`config.mk`:
```
export PLATFORM = ihp-sg13g2
export DESIGN_NAME = read_dec
export DESIGN_NICKNAME = d
export VERILOG_FILES = /design/src/rtl/read_dec.sv
export SDC_FILE = /design/constraint.sdc
export NUM_CORES = 1
export LEC_CHECK = 0
export ABC_AREA = 1
export BUFFER_PORTS_ARGS = -buffer_cell sg13g2_buf_4
export CORE_UTILIZATION = 35
export CTS_BUF_LIST = sg13g2_buf_4
export DETAILED_ROUTE_END_ITERATION = 8
export GPL_TIMING_DRIVEN = 0
export PLACE_DENSITY = 0.53
export RECOVER_POWER = 25
export SETUP_SLACK_MARGIN = 0.2
export SYNTH_ARGS = -nofsm -noshare
export SYNTH_HDL_FRONTEND = slang
export SYNTH_SLANG_ARGS = --single-unit
```
`constraint.sdc`:
```
create_clock -name rclk -period 1.6 [get_ports rclk]
set_input_delay 0.24 -clock rclk [delete_from_list [all_inputs] [get_ports rclk]]
set_output_delay 0.24 -clock rclk [all_outputs]
set_load 0.02 [all_outputs]
```
`src/rtl/read_dec.sv`:
```
// read_dec: read-side pointer and empty-flag controller for a dual-clock FIFO.
// Everything here runs in the rclk domain. The write-domain Gray pointer is
// brought in through a two-flop synchronizer. The binary/Gray read pointer
// advances on accepted reads. Empty, almost-empty and the read-side occupancy
// are registered.
//
// Ports:
//   rclk          read clock, rising edge
//   rst           synchronous active-high reset
//   signal_read   read request
//   graycode_wptr write-domain Gray pointer (asynchronous to rclk)
//   read_address  memory read address (low bits of the binary read counter)
//   rd_en         memory read strobe: signal_read & ~empty & ~rst
//   graycode_rptr registered read Gray pointer, sent to the write domain
//   empty         registered, no readable entries
//   almost_empty  registered, occupancy <= AE_THRESH
//   rd_count      registered occupancy as seen by the read side
module read_dec #(
  parameter int          ADDRSIZE  = 4,
  parameter int unsigned AE_THRESH = 2
) (
  input  logic                rclk,
  input  logic                rst,
  input  logic                signal_read,
  input  logic [ADDRSIZE:0]   graycode_wptr,
  output logic [ADDRSIZE-1:0] read_address,
  output logic                rd_en,
  output logic [ADDRSIZE:0]   graycode_rptr,
  output logic                empty,
  output logic                almost_empty,
  output logic [ADDRSIZE:0]   rd_count
);

  // XOR prefix from the MSB down turns a Gray code back into binary.
  function automatic logic [ADDRSIZE:0] gray2bin(input logic [ADDRSIZE:0] g);
    logic [ADDRSIZE:0] b;
    b[ADDRSIZE] = g[ADDRSIZE];
    for (int i = ADDRSIZE - 1; i >= 0; i--) begin
      b[i] = b[i+1] ^ g[i];
    end
    return b;
  endfunction

  logic [ADDRSIZE:0] wq1;
  logic [ADDRSIZE:0] wq2;
  logic [ADDRSIZE:0] read_counter;

  logic              rd_inc;
  logic [ADDRSIZE:0] next_read;
  logic [ADDRSIZE:0] next_gray;
  logic [ADDRSIZE:0] wbin;
  logic [ADDRSIZE:0] next_count;
  logic              next_empty;
  logic              next_ae;

  // Next-state logic: the read accepted this cycle is folded into the flags
  // computed for the same edge, so empty never lags a read by a cycle.
  always_comb begin
    rd_inc     = signal_read & ~empty;
    next_read  = read_counter + {{ADDRSIZE{1'b0}}, rd_inc};
    next_gray  = next_read ^ (next_read >> 1);
    // Full-width compare: the MSB distinguishes empty from a full wrap.
    next_empty = (next_gray == wq2);
    wbin       = gray2bin(wq2);
    // Modular subtraction keeps the occupancy correct across pointer wrap.
    next_count = wbin - next_read;
    next_ae    = (32'(next_count) <= AE_THRESH);
  end

  assign rd_en        = rd_inc & ~rst;
  assign read_address = read_counter[ADDRSIZE-1:0];

  // Registered stage: synchronizer, read pointer and flags share one edge.
  always_ff @(posedge rclk) begin
    if (rst) begin
      wq1           <= '0;
      wq2           <= '0;
      read_counter  <= '0;
      graycode_rptr <= '0;
      empty         <= 1'b1;
      almost_empty  <= 1'b1;
      rd_count      <= '0;
    end else begin
      wq1           <= graycode_wptr;
      wq2           <= wq1;
      read_counter  <= next_read;
      graycode_rptr <= next_gray;
      empty         <= next_empty;
      almost_empty  <= next_ae;
      rd_count      <= next_count;
    end
  end

endmodule

```
==> metrics.cfg, run 1 <==
[setup_path]
cp-start-kind = flip-flop
required_ns = 1.68
critPathBufInv = 1
cp_slowest_stage_delay_ns = 0.21
crit_path_end_kind = flip-flop
critPathKind = reg2reg
r2r_cells = 16
worst_path_most_repeated_cell = nand2_2
cp_num_cells = 16
cp_cell_sequence = inv_4, nand2_2, nand2_2, nand2_2, nand3_1, nand2_2, xnor2_1, nand2_2, nand2_2, nand2_2, nand2_2, nand2_2, nand2_2, nand2_2, nand2_2, nor2b_2
ff2ff_setup_slack_ns = 0.19
cp_slowest_cell = dfrbpq_2
cp_max_fo = 3
cp_data_arrival_time_ns = 1.49
critPathTopFamily = simple AND/OR/NAND/NOR gates

[sta]
setup_viol = 0
fin_crit_sh_pct = 88.26
fmax_mhz = 708.1
slew_headroom_pct = 93.47
period_minus_slack_ns = 1.412
holdWs_ns = 0.1912
clock_skew_ns = 0.004810
setup_ws_ns = 0.1878
final_max_slew_viol_count = 0
fin_tns_setup_ns = 0
rsz0062_at_grt = true
hold_viol_final = 0
tightest_slew_ns = 0.1637
drv_fanout = 0

[synth]
synth_area_leaders = dfrbpq_1 (57%), xnor2_1 (9.7%), nand2_2 (8.2%)
syn_inst = 126
netlist_area_mm2 = 0.002252
synth_top_area_cell = dfrbpq_1
synth_cell_types = 21
synth-seq-cells = 26
post_synth.cell_area_avg_um2 = 17.87
ys_warn_count = 1
synth_seq_area_share_pct = 56.57
synth_top_cell_area_share_pct = 56.57

[place]
place_congestion = 0.4781
dp_slack_ns = 0.005662
dp_hpwl_mm = 2.587
dpl-instance-area_mm2 = 0.002796
dpl.cell_count = 177
portBuffers = 24

[clock_tree]
clk_latency_ns = 0.19
clk_pin_slew_ns = 0.05
clock-sinks = 26
cts_made_buffers = 5
clk_path_buf_depth = 2
ctsHoldBuffers = 0
cts-root-buf = buf_4
cts_tree = done
cts_max_level = 2

[power]
internal_power_mw = 1.177
power_density_mw_per_mm2 = 475.4
p_comb_share_pct = 16.8
p_sw_share_pct = 18.58
clkPwrFrac_pct = 17.6
p_seq_share_pct = 65.7
p_switching_mw = 0.2686
ir_drop_v = 0.002652
p_leak_nw = 200.8

[layout]
final_cells = 203
syn2layout_area_growth_pct = 35.05
final_layout_size_suffix_gt1_share_pct = 31.03
final_area_mm2 = 0.003041
nNetsFinal = 211
num_antenna_cells = 0

[min_path]
worstHoldPathCells = 2
hp-class = in2reg

[floorplan]
start_util_pct = 37.38
dieWidth_um = 115.2
num_rows = 20
placeableCoreArea_mm2 = 0.006024
tap-cell-count = 0
io_pins = 25
die-area_mm2 = 0.01327
die_h_um = 115.2

[route]
wl_metal2_mm = 2.001
wirelength_mm = 3.482
ant_nets = 0
route.metal3.wl_mm = 1.383
vias_per_cell = 4.438
wl_metal4_um = 97
vias = 901
first_pass_iters = 4
drtIter0Drc = 59
wl_per_cell_um = 17.15
drc = 0

[global_route]
antenna_found_initial = 0
grt_pass1_vias = 961
grt_usage_pct = 3.906
grt_overflow = 0
grt_max_degree = 9
grt_pass1_wl_mm = 5.781

[run_status]
status = finished, final reports clean

[run]
maxCapViolations = 0

[path summary, 6_finish.rpt]
| check | end | from |
|---|---|---|
| min reg2reg | wq2[2] | wq1[2] |
| max reg2reg | almost_empty | wq2[3] |
| min | wq1[0] | graycode_wptr[0] |
| max | almost_empty | wq2[3] |
[registers in the layout (all words and copies together), names as in the netlist]
| name | count |
|---|---|
| almost_empty | 1 |
| graycode_rptr | 5 |
| read_counter | 4 |
| rd_count | 5 |
| empty | 1 |
| wq1 | 5 |
| wq2 | 5 |
[metal layers]
layer | share of wire, % | up-vias | global-route usage [%]
Metal1 | - | 531 | -
Metal2 | 57 | 352 | 10.35
Metal3 | 40 | 18 | 5.868
Metal4 | 2.8 | 0 | 0
Metal5 | 0 | - | 0
[power by group through the flow]
stage / clock, mW / sequential [mW] / combinational (mW)
final: 0.254 / 0.949 / 0.243
after global routing: 0.296 / 0.951 / 0.270
after CTS: 0.267 / 0.949 / 0.232
after detailed placement: 0 / 0.960 / 0.228
after global placement: 0 / 0.959 / 0.226
after floorplan: 0 / 0.980 / 0.130
[layout make-up]
class	instances	area, um^2
clock buffers	5	72.58
inverters	12	79.83
repair buffers	45	500.8
plain buffers	2	14.52
multi-input cells	85	896.3
flip-flops and latches	26	1277
clock inverters	2	10.89
tie cells	26	188.7
fillers	368	2983
[stage by stage]
| stage | utilization [%] | total power, mW |
|---|---|---|
| 2_1_floorplan | - | 1.110 |
| 4_1_cts | 48.92 | 1.449 |
| 3_3_place_gp | 46.17 | 1.185 |
| 5_1_grt | 50.48 | 1.517 |
| 3_5_place_dp | 46.42 | 1.189 |
| 6_report | 50.48 | 1.446 |
[cell families (layout without fill, tap and decap cells)]
logic type             Yosys count  count (layout)  synth area share, %
XOR/XNOR                        18              18                11.60
AO/OA/AOI/OAI                    2               2               0.8058
buffers and inverters           14              66                3.948
AND/OR/NAND/NOR                 65              65                26.75
flip-flops                      26              26                56.57
other                            1              26               0.3223
[synth_stat cells (all sizes together)]
| cell type | count |
|---|---|
| nand3 | 8 |
| nand2b | 2 |
| tiehi | 1 |
| nand4 | 1 |
| xor2 | 3 |
| and2 | 4 |
| a21oi | 1 |
| dfrbpq | 26 |
| inv | 12 |
| xnor2 | 15 |
| nand2 | 24 |
| nor2b | 13 |
| or2 | 1 |
| o21ai | 1 |
| buf | 2 |
| nor2 | 12 |
[what timing repair did]
action,in CTS,in global routing
endpoints found under the setup margin,2,5
resized for setup,3,6
setup buffers,8,11
pin swaps,7,14
[placed cells by master (no fill, tap or decap), types with 8 or more instances in the layout]
cell type,Yosys,final
nor2_1,11,10
nand2_2,17,20
tiehi,1,26
dfrbpq_1,26,24
buf_4,0,28
inv_1,9,10
xnor2_1,15,15
buf_1,2,20
nor2b_1,10,10
nand3_1,8,8
No activity file was read; power rests on OpenSTA's default activity.
==> inputs of run 2 (changes only) <==
Settings changed: REMOVE_ABC_BUFFERS from default to 1, SETUP_SLACK_MARGIN 0.2 to default.
==> run 2 against run 1 <==
Compared with the run above:
- global-route usage decreased by 0.45 points
- largest power group unchanged
- clock skew decreased by 0.0023 ns
- sequential share of layout area increased by 1.5 points
- worst hold slack about the same
- critical endpoint unchanged
- via count decreased by 12%
- non-clock buffer count decreased by 13
- setup slack got worse by 0.0031 ns
- total power decreased by 1.2%
==> metrics.cfg, run 2 (synthesis gave the netlist of run 1 again) <==
[clock_tree]
cts_tree = done
cts_made_buffers = 5  ; unchanged
clk_pin_slew_ns = 0.05  ; about the same
cts_max_level = 2  ; unchanged
cts-root-buf = buf_4
clk_path_buf_depth = 2  ; unchanged
postCtsResizedCells = 0  ; -3
ctsHoldBuffers = 0  ; unchanged
clock-sinks = 26  ; unchanged
clk_latency_ns = 0.19  ; about the same

[route]
vias_per_cell = 4.184  ; -5.7%
drc = 0  ; unchanged
vias = 795  ; -12%
ant_nets = 0  ; unchanged
wl_per_cell_um = 16.26  ; -5.2%
drtIter0Drc = 27  ; -54%
wirelength_mm = 3.089  ; -11%
wl_metal4_um = 48  ; -51%
wl_metal2_mm = 1.883  ; -5.9%
first_pass_iters = 3  ; -1
route.metal3.wl_mm = 1.158  ; -16%

[floorplan]
num_rows = 20  ; unchanged
tap-cell-count = 0  ; unchanged
die_h_um = 115.2  ; unchanged
dieWidth_um = 115.2  ; unchanged
start_util_pct = 37.38  ; unchanged
die-area_mm2 = 0.01327  ; unchanged
io_pins = 25  ; unchanged
placeableCoreArea_mm2 = 0.006024  ; unchanged

[layout]
mostFrequentLayoutCells = buf_4 (28), dfrbpq_1 (26), tiehi (26)
final_layout_size_suffix_gt1_share_pct = 27.89  ; -3.1 points
syn2layout_area_growth_pct = 29.90
nNetsFinal = 198  ; -6.2%
final_area_mm2 = 0.002925  ; -3.8%
num_antenna_cells = 0  ; unchanged
final_cells = 190  ; -6.4%
layout_commonest_cell = buf_4

[global_route]
grt_pass1_wl_mm = 4.939  ; -15%
grt_pass1_vias = 863  ; -10%
grt_overflow = 0  ; unchanged
antenna_found_initial = 0  ; unchanged
grt_usage_pct = 3.454  ; -0.45 points
grt_max_degree = 9  ; unchanged

[power]
p_leak_nw = 209.4  ; +4.2%
power_density_mw_per_mm2 = 488.5  ; +2.7%
ir_drop_v = 0.004732  ; +78%

[sta]
clock_skew_ns = 0.002476  ; -0.002335 ns
drv_fanout = 0  ; unchanged
holdWs_ns = 0.1914  ; +0.0002050 ns
fin_tns_setup_ns = 0  ; unchanged
hold_viol_final = 0  ; unchanged
setup_ws_ns = 0.1846  ; -0.003142 ns
fin_crit_sh_pct = 88.46  ; +0.20 points
rsz0062_at_grt = false
setup_viol = 0  ; unchanged
slew_headroom_pct = 92.72  ; -0.75 points
tightest_slew_ns = 0.1824  ; +0.01871 ns
fmax_mhz = 706.5  ; -0.22%
final_max_slew_viol_count = 0  ; unchanged
period_minus_slack_ns = 1.415  ; +0.003142 ns

[place]
portBuffers = 24  ; unchanged
place_congestion = 0.4547  ; -4.9%
dp_slack_ns = 0.02090  ; +0.01524 ns
dp_hpwl_mm = 2.483  ; -4.0%
dpl-instance-area_mm2 = 0.002796  ; unchanged
dpl.cell_count = 177  ; unchanged

[setup_path]
required_ns = 1.68  ; about the same
cp_data_arrival_time_ns = 1.50  ; about the same
cp_max_fo = 3  ; unchanged
critPathKind = reg2reg
cp-start-kind = flip-flop
crit_path_end_kind = flip-flop

[run_status]
status = finished, final reports clean

[run]
maxCapViolations = 0  ; unchanged

[min_path]
hp-class = in2reg

run 2: repair_timing:
item | CTS | global route
endpoints found under the hold margin | 0 | 0
setup buffers | 0 | 6
endpoints found under the setup margin | 0 | 1
run 2: per-layer routing:
| layer | track usage [%] | up-vias | part of all wire (%) |
|---|---|---|---|
| Metal3 | 4.978 | 2 | 37 |
| Metal4 | 0 | 0 | 1.6 |
| Metal5 | 0 | - | 0 |
| Metal2 | 9.433 | 292 | 61 |
| Metal1 | - | 501 | - |
run 2: final timing paths:
check                        start           end  slack (ns)  cells after the start
setup reg to reg            wq2[4]  almost_empty        0.18                     16
setup / recovery            wq2[4]  almost_empty        0.18                     16
hold / removal    graycode_wptr[3]        wq1[3]        0.19                      2
hold reg to reg             wq1[1]        wq2[1]        0.26                      1
run 2: power breakdown:
part	switching (mW)	internal, mW
clock network	0.133	0.119
logic	0.116	0.112
registers	0.0127	0.936
total	0.261	1.17
run 2: area by class of cell:
type | instances | area [um^2]
Tie cell | 26 | 188.7
Timing Repair Buffer | 34 | 422.8
Clock inverter | 2 | 10.89
Fill cell | 363 | 3099
Clock buffer | 5 | 72.58
Multi-Input combinational cell | 85 | 881.8
Inverter | 12 | 74.39
Sequential cell | 26 | 1274
run 2: worst max-delay path, cell delays in order (launching register included):
cell and delay, ns:
dfrbpq_1 0.23, inv_2 0.04, nand2_2 0.04, nand2_2 0.07, nand2_2 0.05, nand2_2 0.07, nand2_2 0.05, nand2_1 0.09
nand2_2 0.05, nand3_1 0.14, nand2_2 0.06, nand2_2 0.06, xor2_1 0.12, nor2b_2 0.07, nand2_2 0.05, nand2_1 0.03
nor2b_2 0.09
run 2: per-stage QoR:
stage	util (%)	total power, mW
floorplan	-	1.107
global placement	45.93	1.184
detailed placement	46.42	1.189
CTS	47.80	1.443
global route	48.55	1.489
finish	48.55	1.429
==> inputs of run 3 (changes only) <==
Settings changed: CTS_BUF_LIST sg13g2_buf_4 to sg13g2_buf_16.
==> run 3 against run 2 <==
Compared with the run above:
- utilization up 1.2 points
- total power up 26%
- worst hold slack better by 0.063 ns
- first-iteration DRC count up 81%
- final cell count down 0.53%
- setup slack better by 0.0019 ns
- via count up 3.0%
- register-to-register slack about the same
- flip-flop and latch count unchanged
- die area unchanged
- sequential power up 0.4%
- critical path depth unchanged
==> metrics.cfg, run 3 (synthesis gave the netlist of run 1 again) <==
[run_status]
status = finished, final reports clean

[sta]
slew_headroom_pct = 92.32  ; -0.40 points
period_minus_slack_ns = 1.413  ; -0.001883 ns
drv_fanout = 0  ; unchanged
holdWs_ns = 0.2543  ; +0.06295 ns
final_max_slew_viol_count = 0  ; unchanged
setup_ws_ns = 0.1865  ; +0.001883 ns
setup_viol = 0  ; unchanged
fin_crit_sh_pct = 88.34  ; -0.12 points
tightest_slew_ns = 0.1925  ; +0.01004 ns
hold_viol_final = 0  ; unchanged
fmax_mhz = 707.5  ; +0.13%
rsz0062_at_grt = false
clock_skew_ns = 0.001651  ; -0.0008246 ns
fin_tns_setup_ns = 0  ; unchanged

[place]
dpl-instance-area_mm2 = 0.002796  ; unchanged
dp_slack_ns = 0.02090  ; unchanged
portBuffers = 24  ; unchanged
place_congestion = 0.4547  ; unchanged
dpl.cell_count = 177  ; unchanged
dp_hpwl_mm = 2.483  ; unchanged

[global_route]
busiest_layer = Metal2
gr-usage-metal4_pct = 0  ; unchanged
grt_pass1_wl_mm = 5.047  ; +2.2%
use_metal3_pct = 4.821  ; -0.16 points
grt_max_degree = 9  ; unchanged
grt_pass1_vias = 872  ; +1.0%
antenna_found_initial = 0  ; unchanged
metal2_usage_pct = 10.07  ; +0.63 points
grt_usage_pct = 3.544  ; +0.090 points
grt_overflow = 0  ; unchanged

[layout]
multi_input_area_um2 = 881.8  ; unchanged
final_layout_size_suffix_gt1_share_pct = 22.75  ; -5.1 points
num_antenna_cells = 0  ; unchanged
seqCellArea_mm2 = 0.001274  ; unchanged
final_cells = 189  ; -0.53%
mostFrequentLayoutCells = dfrbpq_1 (26), tiehi (26), buf_1 (19)
fillCellCount = 358  ; -1.4%
syn2layout_area_growth_pct = 33.12
nNetsFinal = 197  ; -0.51%
final_util_pct = 49.76  ; +1.2 points
final_area_mm2 = 0.002997  ; +2.5%

[route]
wl_per_cell_um = 16.58  ; +2.0%
ant_nets = 0  ; unchanged
drtIter0Drc = 49  ; +81%
wirelength_mm = 3.134  ; +1.5%
drc = 0  ; unchanged
vias_per_cell = 4.333  ; +3.6%
first_pass_iters = 3  ; unchanged
vias = 819  ; +3.0%

[power]
total_power_mw = 1.805  ; +26%
power_density_mw_per_mm2 = 602.3  ; +23%
p_leak_nw = 207.7  ; -0.80%
ir_drop_v = 0.004058  ; -14%

[clock_tree]
cts_max_level = 2  ; unchanged
postCtsResizedCells = 0  ; unchanged
clk_pin_slew_ns = 0.02  ; -0.03 ns
clock-sinks = 26  ; unchanged
clk_path_buf_depth = 2  ; unchanged
clk_latency_ns = 0.14  ; -0.05 ns
cts-root-buf = buf_16
cts_made_buffers = 5  ; unchanged
cts_tree = done

[setup_path]
worst_path_most_repeated_cell = nand2_2
critPathBufInv = 1  ; unchanged
cp_cell_sequence = inv_2, nand2_2, nand2_2, nand2_2, nand3_1, nand2_1, xnor2_1, nand2_2, nand2_2, nand2_2, nand2_2, nand2_2, nand2_2, nand2_2, nand2_1, nor2b_2
cp_max_fo = 3  ; unchanged
critPathTopFamily = simple AND/OR/NAND/NOR gates
cp_slowest_cell = dfrbpq_1
cp-start-kind = flip-flop
required_ns = 1.62  ; -0.06 ns
crit_path_end_kind = flip-flop
cp_data_arrival_time_ns = 1.43  ; -0.07 ns
critPathKind = reg2reg
cp_slowest_stage_delay_ns = 0.22  ; about the same

[floorplan]
start_util_pct = 37.38  ; unchanged
num_rows = 20  ; unchanged
dieWidth_um = 115.2  ; unchanged
tap-cell-count = 0  ; unchanged
placeableCoreArea_mm2 = 0.006024  ; unchanged
die_h_um = 115.2  ; unchanged
io_pins = 25  ; unchanged
die-area_mm2 = 0.01327  ; unchanged

[min_path]
hp-class = reg2reg

[run]
maxCapViolations = 0  ; unchanged

[run 3: cell count changes in the layout (fill, tap and decap cells not counted), sizes merged]
cell         change
dlygate4sd2      -1
[run 3: final timing paths]
check	start	endpoint	slack [ns]	cells after the start
worst max-delay path	wq2[4]	almost_empty	0.19	16
worst min register to register	wq1[1]	wq2[1]	0.25	1
worst max register to register	wq2[4]	almost_empty	0.19	16
worst min-delay path	wq1[1]	wq2[1]	0.25	1
[run 3: final cells by class]
cell class,count,share of cell area [%]
flip-flops and latches,26,42.49
repair buffers,33,11.38
multi-input cells,85,29.42
tie cells,26,6.295
inverters,12,2.482
clock inverters,2,0.3632
clock buffers,5,7.567
[run 3: timing repair]
item | CTS | global route
endpoints found under the setup margin | 0 | 2
hold buffers | 0 | 0
setup buffers | 0 | 5
[run 3: where the power goes]
part           internal [mW]  switching (mW)
clock network          0.459           0.183
logic                 0.0944           0.117
registers              0.941          0.0110
[run 3: metal layers]
layer   vias to the layer above  share of wire, %  wire length (um)
Metal1                      503                 -                 -
Metal4                        0               1.9                59
Metal3                       10                38              1194
Metal2                      306                60              1880
Metal5                        -                 0                 0
